[config.mk]
export PLATFORM = ihp-sg13g2
export DESIGN_NAME = seg_scan_reader
export DESIGN_NICKNAME = d
export VERILOG_FILES = /design/src/rtl/seg_scan_reader.sv
export SDC_FILE = /design/constraint.sdc
export NUM_CORES = 1
export LEC_CHECK = 0
export ABC_AREA = 1
export BUFFER_PORTS_ARGS = -buffer_cell sg13g2_buf_2
export CORE_MARGIN = 20
export CORE_UTILIZATION = 40
export CTS_CLUSTER_DIAMETER = 120
export CTS_CLUSTER_SIZE = 4
export DETAILED_ROUTE_END_ITERATION = 7
export MAX_ROUTING_LAYER = Metal4
export PLACE_DENSITY_LB_ADDON = 0.08
export SETUP_SLACK_MARGIN = 0.5
export SYNTH_ARGS = -nofsm -noshare
export SYNTH_HDL_FRONTEND = slang
export SYNTH_SLANG_ARGS = --single-unit
[constraint.sdc]
create_clock -name clk -period 1.19 [get_ports clk]
set_clock_uncertainty 0.05 [all_clocks]
set_input_delay 0.238 -clock clk [delete_from_list [all_inputs] [get_ports clk]]
set_output_delay 0.238 -clock clk [all_outputs]
set_load 0.02 [all_outputs]
[src/rtl/seg_scan_reader.sv]
// Recovers four BCD digits from a scanned, active-low 7-segment bus.
// Each digit is debounced before capture; completed frames leave on a valid/ready port.
module seg_scan_reader #(
  parameter int unsigned STABLE_CYCLES = 4
) (
  input  logic        clk,
  input  logic        rst_n,
  input  logic [6:0]  seg_n,
  input  logic [3:0]  dig_sel,
  output logic        out_valid,
  input  logic        out_ready,
  output logic [15:0] out_bcd,
  output logic [3:0]  out_err,
  output logic        overflow
);

  typedef enum logic [1:0] {SEEK, SETTLE, HOLD} state_t;

  logic [6:0] seg_m_q, s_seg;
  logic [3:0] sel_m_q, s_sel;

  state_t          state_q, state_d;
  logic [7:0]      cnt_q, cnt_d;
  logic [3:0]      ref_sel_q, ref_sel_d;
  logic [6:0]      ref_seg_q, ref_seg_d;
  logic [3:0][3:0] slot_bcd_q, slot_bcd_d;
  logic [3:0]      slot_err_q, slot_err_d;
  logic [3:0]      seen_q, seen_d;
  logic            out_valid_q, out_valid_d;
  logic [3:0][3:0] out_bcd_q, out_bcd_d;
  logic [3:0]      out_err_q, out_err_d;
  logic            overflow_q, overflow_d;

  logic [8:0] cnt_inc;
  logic [4:0] dec;
  logic [1:0] ref_idx;
  logic       frame_done, load;

  function automatic logic is_onehot(input logic [3:0] v);
    return (v != 4'd0) && ((v & (v - 4'd1)) == 4'd0);
  endfunction

  function automatic logic [1:0] sel_idx(input logic [3:0] v);
    case (v)
      4'b0010: return 2'd1;
      4'b0100: return 2'd2;
      4'b1000: return 2'd3;
      default: return 2'd0;
    endcase
  endfunction

  // {err, bcd}; blank decodes to F without flagging an error
  function automatic logic [4:0] decode(input logic [6:0] p);
    case (p)
      7'h40: return 5'h00;
      7'h79: return 5'h01;
      7'h24: return 5'h02;
      7'h30: return 5'h03;
      7'h19: return 5'h04;
      7'h12: return 5'h05;
      7'h02: return 5'h06;
      7'h78: return 5'h07;
      7'h00: return 5'h08;
      7'h10: return 5'h09;
      7'h7F: return 5'h0F;
      default: return 5'h1F;
    endcase
  endfunction

  always_ff @(posedge clk or negedge rst_n) begin
    if (!rst_n) begin
      seg_m_q <= 7'h7F;
      s_seg   <= 7'h7F;
      sel_m_q <= 4'd0;
      s_sel   <= 4'd0;
    end else begin
      seg_m_q <= seg_n;
      s_seg   <= seg_m_q;
      sel_m_q <= dig_sel;
      s_sel   <= sel_m_q;
    end
  end

  assign cnt_inc    = {1'b0, cnt_q} + 9'd1;
  assign dec        = decode(ref_seg_q);
  assign ref_idx    = sel_idx(ref_sel_q);
  assign frame_done = (seen_q == 4'hF);
  assign load       = frame_done && (!out_valid_q || out_ready);

  always_comb begin
    state_d    = state_q;
    cnt_d      = cnt_q;
    ref_sel_d  = ref_sel_q;
    ref_seg_d  = ref_seg_q;
    slot_bcd_d = slot_bcd_q;
    slot_err_d = slot_err_q;
    seen_d     = frame_done ? 4'd0 : seen_q;
    case (state_q)
      SEEK: if (is_onehot(s_sel)) begin
        state_d   = SETTLE;
        cnt_d     = 8'd1;
        ref_sel_d = s_sel;
        ref_seg_d = s_seg;
      end
      SETTLE: begin
        if (s_sel == ref_sel_q && s_seg == ref_seg_q) begin
          cnt_d = cnt_inc[8] ? 8'hFF : cnt_inc[7:0];
          // this sample is the STABLE_CYCLES-th identical one in a row
          if (cnt_inc >= 9'(STABLE_CYCLES)) begin
            slot_bcd_d[ref_idx] = dec[3:0];
            slot_err_d[ref_idx] = dec[4];
            seen_d[ref_idx]     = 1'b1;
            state_d             = HOLD;
          end
        end else if (is_onehot(s_sel)) begin
          cnt_d     = 8'd1;
          ref_sel_d = s_sel;
          ref_seg_d = s_seg;
        end else begin
          state_d = SEEK;
        end
      end
      HOLD: if (s_sel != ref_sel_q) state_d = SEEK;
      default: state_d = SEEK;
    endcase
  end

  always_comb begin
    out_valid_d = out_valid_q;
    out_bcd_d   = out_bcd_q;
    out_err_d   = out_err_q;
    overflow_d  = overflow_q;
    if (load) begin
      out_valid_d = 1'b1;
      out_bcd_d   = slot_bcd_q;
      out_err_d   = slot_err_q;
    end else if (frame_done) begin
      overflow_d = 1'b1;
    end else if (out_valid_q && out_ready) begin
      out_valid_d = 1'b0;
    end
  end

  always_ff @(posedge clk or negedge rst_n) begin
    if (!rst_n) begin
      state_q     <= SEEK;
      cnt_q       <= 8'd0;
      ref_sel_q   <= 4'd0;
      ref_seg_q   <= 7'h7F;
      slot_bcd_q  <= 16'hFFFF;
      slot_err_q  <= 4'd0;
      seen_q      <= 4'd0;
      out_valid_q <= 1'b0;
      out_bcd_q   <= 16'hFFFF;
      out_err_q   <= 4'd0;
      overflow_q  <= 1'b0;
    end else begin
      state_q     <= state_d;
      cnt_q       <= cnt_d;
      ref_sel_q   <= ref_sel_d;
      ref_seg_q   <= ref_seg_d;
      slot_bcd_q  <= slot_bcd_d;
      slot_err_q  <= slot_err_d;
      seen_q      <= seen_d;
      out_valid_q <= out_valid_d;
      out_bcd_q   <= out_bcd_d;
      out_err_q   <= out_err_d;
      overflow_q  <= overflow_d;
    end
  end

  assign out_valid = out_valid_q;
  assign out_bcd   = out_bcd_q;
  assign out_err   = out_err_q;
  assign overflow  = overflow_q;

endmodule

After elaboration in Yosys (flattened, before gate mapping)
Cells that the tools add are included.

Memories: 0. Logic and storage cells: 103. Input bits: 14. Bits in latches: 0. Output and inout bits: 22. Register bits: 89. RAM bits: 0. Bits in read-only memories: 0.

Reductions and logical operators: 18. Bitwise gates (word level): 3. Divide/modulo/power cells: 0. Order comparisons: 3. Multiply operators: 0. Equality and inequality tests: 25. $add $sub $neg: 2. Shifts and indexed selects: 0. Mux-type cells: 31.

Operators by type and width (count): $pmux 5 s11 (1); $eq 7x7->1 const B (4); $mux 4 (7); $mux 8 (3); $eq 7x5->1 const B (3); $bwmux 16 (1); $pmux 8 s2 (1); $eq 7x6->1 const B (2); $mux 7 (2); $pmux 7 s2 (1); $pmux 2 s3 (2); $mux 2 (5); $add 8x1->9 const B (1); $ge 9x3->1 const B (1); $demux 4 s2 (1); $eq 4x4->1 const B (2); $pmux 4 s2 (1); $eq 7x2->1 const B (1); $eq 7x7->1 (1); $logic_not 7->1 (1); $ne 2x2->1 const B (3); $ne 3x3->1 const B (2); $reduce_and 2->1 (3); $logic_and 1x1->1 (5); other kinds (24) (28).

Longest topological paths before layout
Depth in word-level cells: 10. Mapped depth: 11. Mapped depth without buffers: 11.

Least setup slack after synthesis
Ideal clock, no wire load.

Path type: reg2reg. Start point: register ref_seg_q[5]. End point: register slot_bcd_q[0] in the netlist's numbering. Path buffers: 0. Cell stages (with the launch flop): 11. Data required time: 1.021 ns. Library setup time: 0.119 ns. Path slack: -0.079 ns. Clock period less this slack: 1.269 ns. Arrival: 1.099 ns. Cells stage by stage: dfrbpq_1 -> xnor2_1 -> nand2_1 -> nor2_2 -> nand2_2 -> nor3_2 -> nand2_2 -> nor2b_2 -> inv_2 -> nand2_1 -> nand2_1.

Cells in the longest elaborated chain, start to end: 3. Elaborated cells on any way between the ends: 16. Those cells by class: eq/ne: 11; mux: 2; reduce/logical: 3.

Ends and longest elaborated chain: start: declaration (line 25) `logic [6:0] ref_seg_q, ref_seg_d;`; start signal: assignment (line 161) `ref_seg_q <= ref_seg_d;`; $eq 7x7->1, or another cell as far along (line 54) `case (p)`; $pmux 5 s11 / $logic_and 1x1->1 (equally long branches) (line 54, 106); $bwmux 16 / $reduce_and 3->1 (equally long branches); end signal: assignment (line 162) `slot_bcd_q <= slot_bcd_d;`; end: declaration (line 26) `logic [3:0][3:0] slot_bcd_q, slot_bcd_d;`.

Several ways; a longest one is shown, not always the timed one. A chain may end at the register's enable or synchronous reset.

Worst setup path after layout
Start point: register ref_seg_q[4]. End point: register slot_bcd_q[9] in the netlist's numbering.

The elaborated chain is that of the path after synthesis.

==> results summary <==
The setup slack after layout is -0.0908 ns. The TritonCTS clock tree is done. The number of violations reported at the end of detailed-routing iteration 0 is 133.

The synthesized design contains 89 register bits. For this run, the number of Yosys warnings is 1. The final reports fail on max-fanout violations, negative setup slack.

0 antenna diodes ended up in the layout. The count of H-tree levels built during CTS is 4. Ranked by total cell area, the synthesized netlist is headed by dfrbpq_1 61%, nand2_1 11%, inv_1 4.6%. The total area inside the core boundary comes to 17100 um2.

The clock slew at the register clock pins of the worst setup and hold paths is 0.04 ns. The wire length after detailed routing came out at 13.4 mm. The most used standard cell by instance count after synthesis is nand2_1.

The part of the Yosys area used for sequential elements is 0.610. The worst path in the final design needs a cycle of approximately 1.3 ns, including I/O delays and setup. The standby leakage power came out at 493 nW. The via count of the first global-routing pass is roughly 3500. The total count of hold-check failures in the final report is 0. In the finished design, the share of the clock period the worst path needs comes to 1.08. The routed via count came out at 3339. The simple-gate portion of the synthesized area came out at 0.227.

The initial antenna violation count came out at 0. For this run, the post-layout net count is 667. The cell sitting at the root of the clock tree is a buf_4. The cell count after synthesis came out at around 440. The placed instances occupy a cell area of 8240 um2.

The flow ran to the end, but the final reports show violations. In the routed design, unresolved DRC markers number 0. The die height is 174 um.

In this design, the critical path's most frequently occurring cell is nand2_2. The tool flagged a number of max-cap violations equal to 0. The mean routed wirelength per cell is between 20 and 25 um. The tightest min-delay check is of the in2reg type. The smallest hold slack is about 0.10 ns. The standard-cell row count came out at 34. The count of pins over their slew limit is 0. Detailed placement finished with a half-perimeter wire length of 8.65 mm. The full die area is 30200 um2. The number of nets with antenna violations after detailed routing came out at 0. Among all flip-flop cells after synthesis, the most frequent one is dfrbpq_1. For this design, the slowest cell found on the critical path is dfrbpq_2. The clock net in this run drives a total of 89 sinks. Setup repair after global routing could not meet its margin everywhere. Summed over all nets, wire length on Metal4 after detailed routing comes to 380 um. The CTS buffer count came out at 17. The cell area after technology mapping came out at 7150 um2. For this design the ratio of total power to cell area is 624 nW/um2. The worst setup path is captured at a register. Based on the critical path, the design can be clocked at up to 781 MHz. The Metal2 demand-to-capacity share in global routing is 0.153. The arrival time of the worst setup path is 1.45 ns.

The maximum number of pins on one net before global-route repair is 17. For the worst-skew pair, the clock arrives at the later sink with an insertion delay of 0.33 ns. The number of failing setup endpoints in the final timing report is 39. The congestion estimate from routability-driven global placement came to 0.615. Buffers placed on the I/O ports in this run total 35. The routed length on Metal3 is ~5.4 mm. For this run, global-route usage on Metal3 was measured as 0.0918. Headroom to the max-slew limit came out at 0.890. The worst setup path is launched from a register. The dominant combinational cell family by area after synthesis is simple AND/OR/NAND/NOR gates. The share of synthesized area in the top cell type comes to 0.610.

The pre-CTS setup slack is -0.125 ns. The largest total area in the synthesized netlist belongs to dfrbpq_1. The layout-stage area growth over the synthesis result came out at 50.2%. In the routed layout, each cell is associated on average with a via count of 5.01. The synthesized area divided by synthesized cell count came out at between 15 and 20 um2. The tap cell count came out at 0. The commonest cells after synthesis are 111 x nand2_1, 89 x dfrbpq_1, 61 x inv_1. The Metal2 wire length is 7.61 mm. The overall overflow remaining after global route is 0. The global-route wire length before repair came out at 21.1 mm.

The post-route cell area came out at 10700 um2. Metal2 is the most crowded layer. In the global route stage, Metal4 resource usage came out at 0.00119. The number of max-fanout violations in the final report came to 1. During I/O placement, the number of pins put on the boundary was 36.

Traced cell by cell, the critical path runs through buf_2 -> xor2_1 -> nor2_2 -> nand2_2 -> nor3_2 -> nand2_2 -> nor2b_2 -> buf_8 -> buf_1 -> nand2_2 -> nand2_1. The fraction of layout instances using a drive strength above 1 is 0.392. The proportion of synthesized area in mux cells is 0. The synthesized net count came out at 449. Once layout is complete, the utilization of the core stands at 0.626. The delay of the slowest cell on the worst path is 0.20 ns. In this run the worst path has a maximum fanout of 8. The worst-margin pin slew is 0.277 ns. The maximum clock insertion buffer count is 2. IR analysis of the VDD net gives a maximum drop of ~10 mV. The synthesized-area fraction occupied by xor and xnor cells came out at 0.0284. The floorplan step set the die width to 174 um. The fraction of the mapped netlist area in compound gates was 0.0736.

The total routing usage reported by global routing is 0.0828. The worst setup path is of the reg2reg kind. The total iterations of the first detailed-routing run came out at 4.

STA puts the critical path data required time at ~1.4 ns. The starting density of the core is 0.417. The count of distinct cell types in the synthesized netlist is 25.
## power breakdown
| part | switching (W) | internal, W |
|---|---|---|
| Clock | 0.000794 | 0.00111 |
| Combinational | 0.000324 | 0.000331 |
| Sequential | 0.0000482 | 0.00409 |
| Total | 0.00117 | 0.00553 |
## routing by layer
layer	share of wire	vias to the layer above
Metal5	0	-
Metal4	0.028	0
Metal3	0.40	46
Metal2	0.57	1411
Metal1	-	1882
## what timing repair did
item / 4_1_cts / 5_1_grt
endpoints found under the setup margin: 89 / 89
hold buffers: 11 / 0
gates resized for setup: 156 / 62
setup buffers: 41 / 23
pin swaps: 19 / 13
endpoints found under the hold margin: 11 / 0
## flip-flops by register name (all words and copies together) (netlist names), 7 cells and up
name and count:
out_bcd 16, slot_bcd_q 16, cnt_q 8, ref_seg_q 7
s_seg 7, seg_m_q 7
## kinds of logic after synthesis
kind of cell	Yosys count
AOI/OAI and AO/OA	57
xor gates and xnor gates	14
buffers and inverters	72
DFF	89
and+or+nand+nor	203
## layout by cell type (no fill, tap or decap), types with 3 or more instances in the layout
| master | count |
|---|---|
| buf_1 | 117 |
| dfrbpq_1 | 69 |
| buf_8 | 62 |
| nand2_1 | 60 |
| nand2_2 | 54 |
| inv_1 | 47 |
| o21ai_1 | 35 |
| buf_2 | 33 |
| nor2_2 | 25 |
| inv_2 | 21 |
| nor2_1 | 20 |
| dfrbpq_2 | 20 |
| a21oi_2 | 17 |
| xnor2_1 | 13 |
| dlygate4sd3_1 | 11 |
| nand2b_1 | 9 |
| nor2b_2 | 8 |
| nor3_2 | 7 |
| nand3_1 | 6 |
| nor3_1 | 6 |
| buf_16 | 6 |
| inv_8 | 3 |
## stage by stage
| step | setup TNS (ns) | total power (W) | cells |
|---|---|---|---|
| 6_report | -2.05 | 0.00670 | 666 |
| 5_1_grt | -5.95 | 0.00695 | 666 |
| 4_1_cts | -1.54 | 0.00670 | 643 |
| 3_5_place_dp | -3.03 | 0.00466 | 559 |
| 3_3_place_gp | -2.24 | 0.00466 | 559 |
| 2_1_floorplan | -1.03 | 0.00445 | 435 |
## worst max-delay path: cells and delay by family (launching register included)
family	cells	cell delay (ns)
simple gates	7	0.54
buf+inv	3	0.27
flops	1	0.20
xor+xnor	1	0.12
## worst paths after layout
check	slack (ns)	cells after the start	startpoint	end
worst min register to register	0.14	0	sel_m_q[0]	s_sel[0]
max in group asynchronous	0.59	3	rst_n	out_bcd[11]
worst max register to register	-0.09	11	ref_seg_q[4]	slot_bcd_q[9]
worst min-delay path	0.10	3	out_ready	out_valid
worst max-delay path	-0.09	11	ref_seg_q[4]	slot_bcd_q[9]
min in group asynchronous	0.11	1	rst_n	ref_seg_q[6]
## layout make-up
| class | instances | area (um2) |
|---|---|---|
| clock inverter | 7 | 38.1 |
| fill | 865 | 6410 |
| timing repair buffer | 206 | 2640 |
| inverter | 65 | 435 |
| multi-input combinational | 274 | 2770 |
| sequential | 89 | 4400 |
| clock buffer | 25 | 450 |
(Power assumes the default switching activity.)
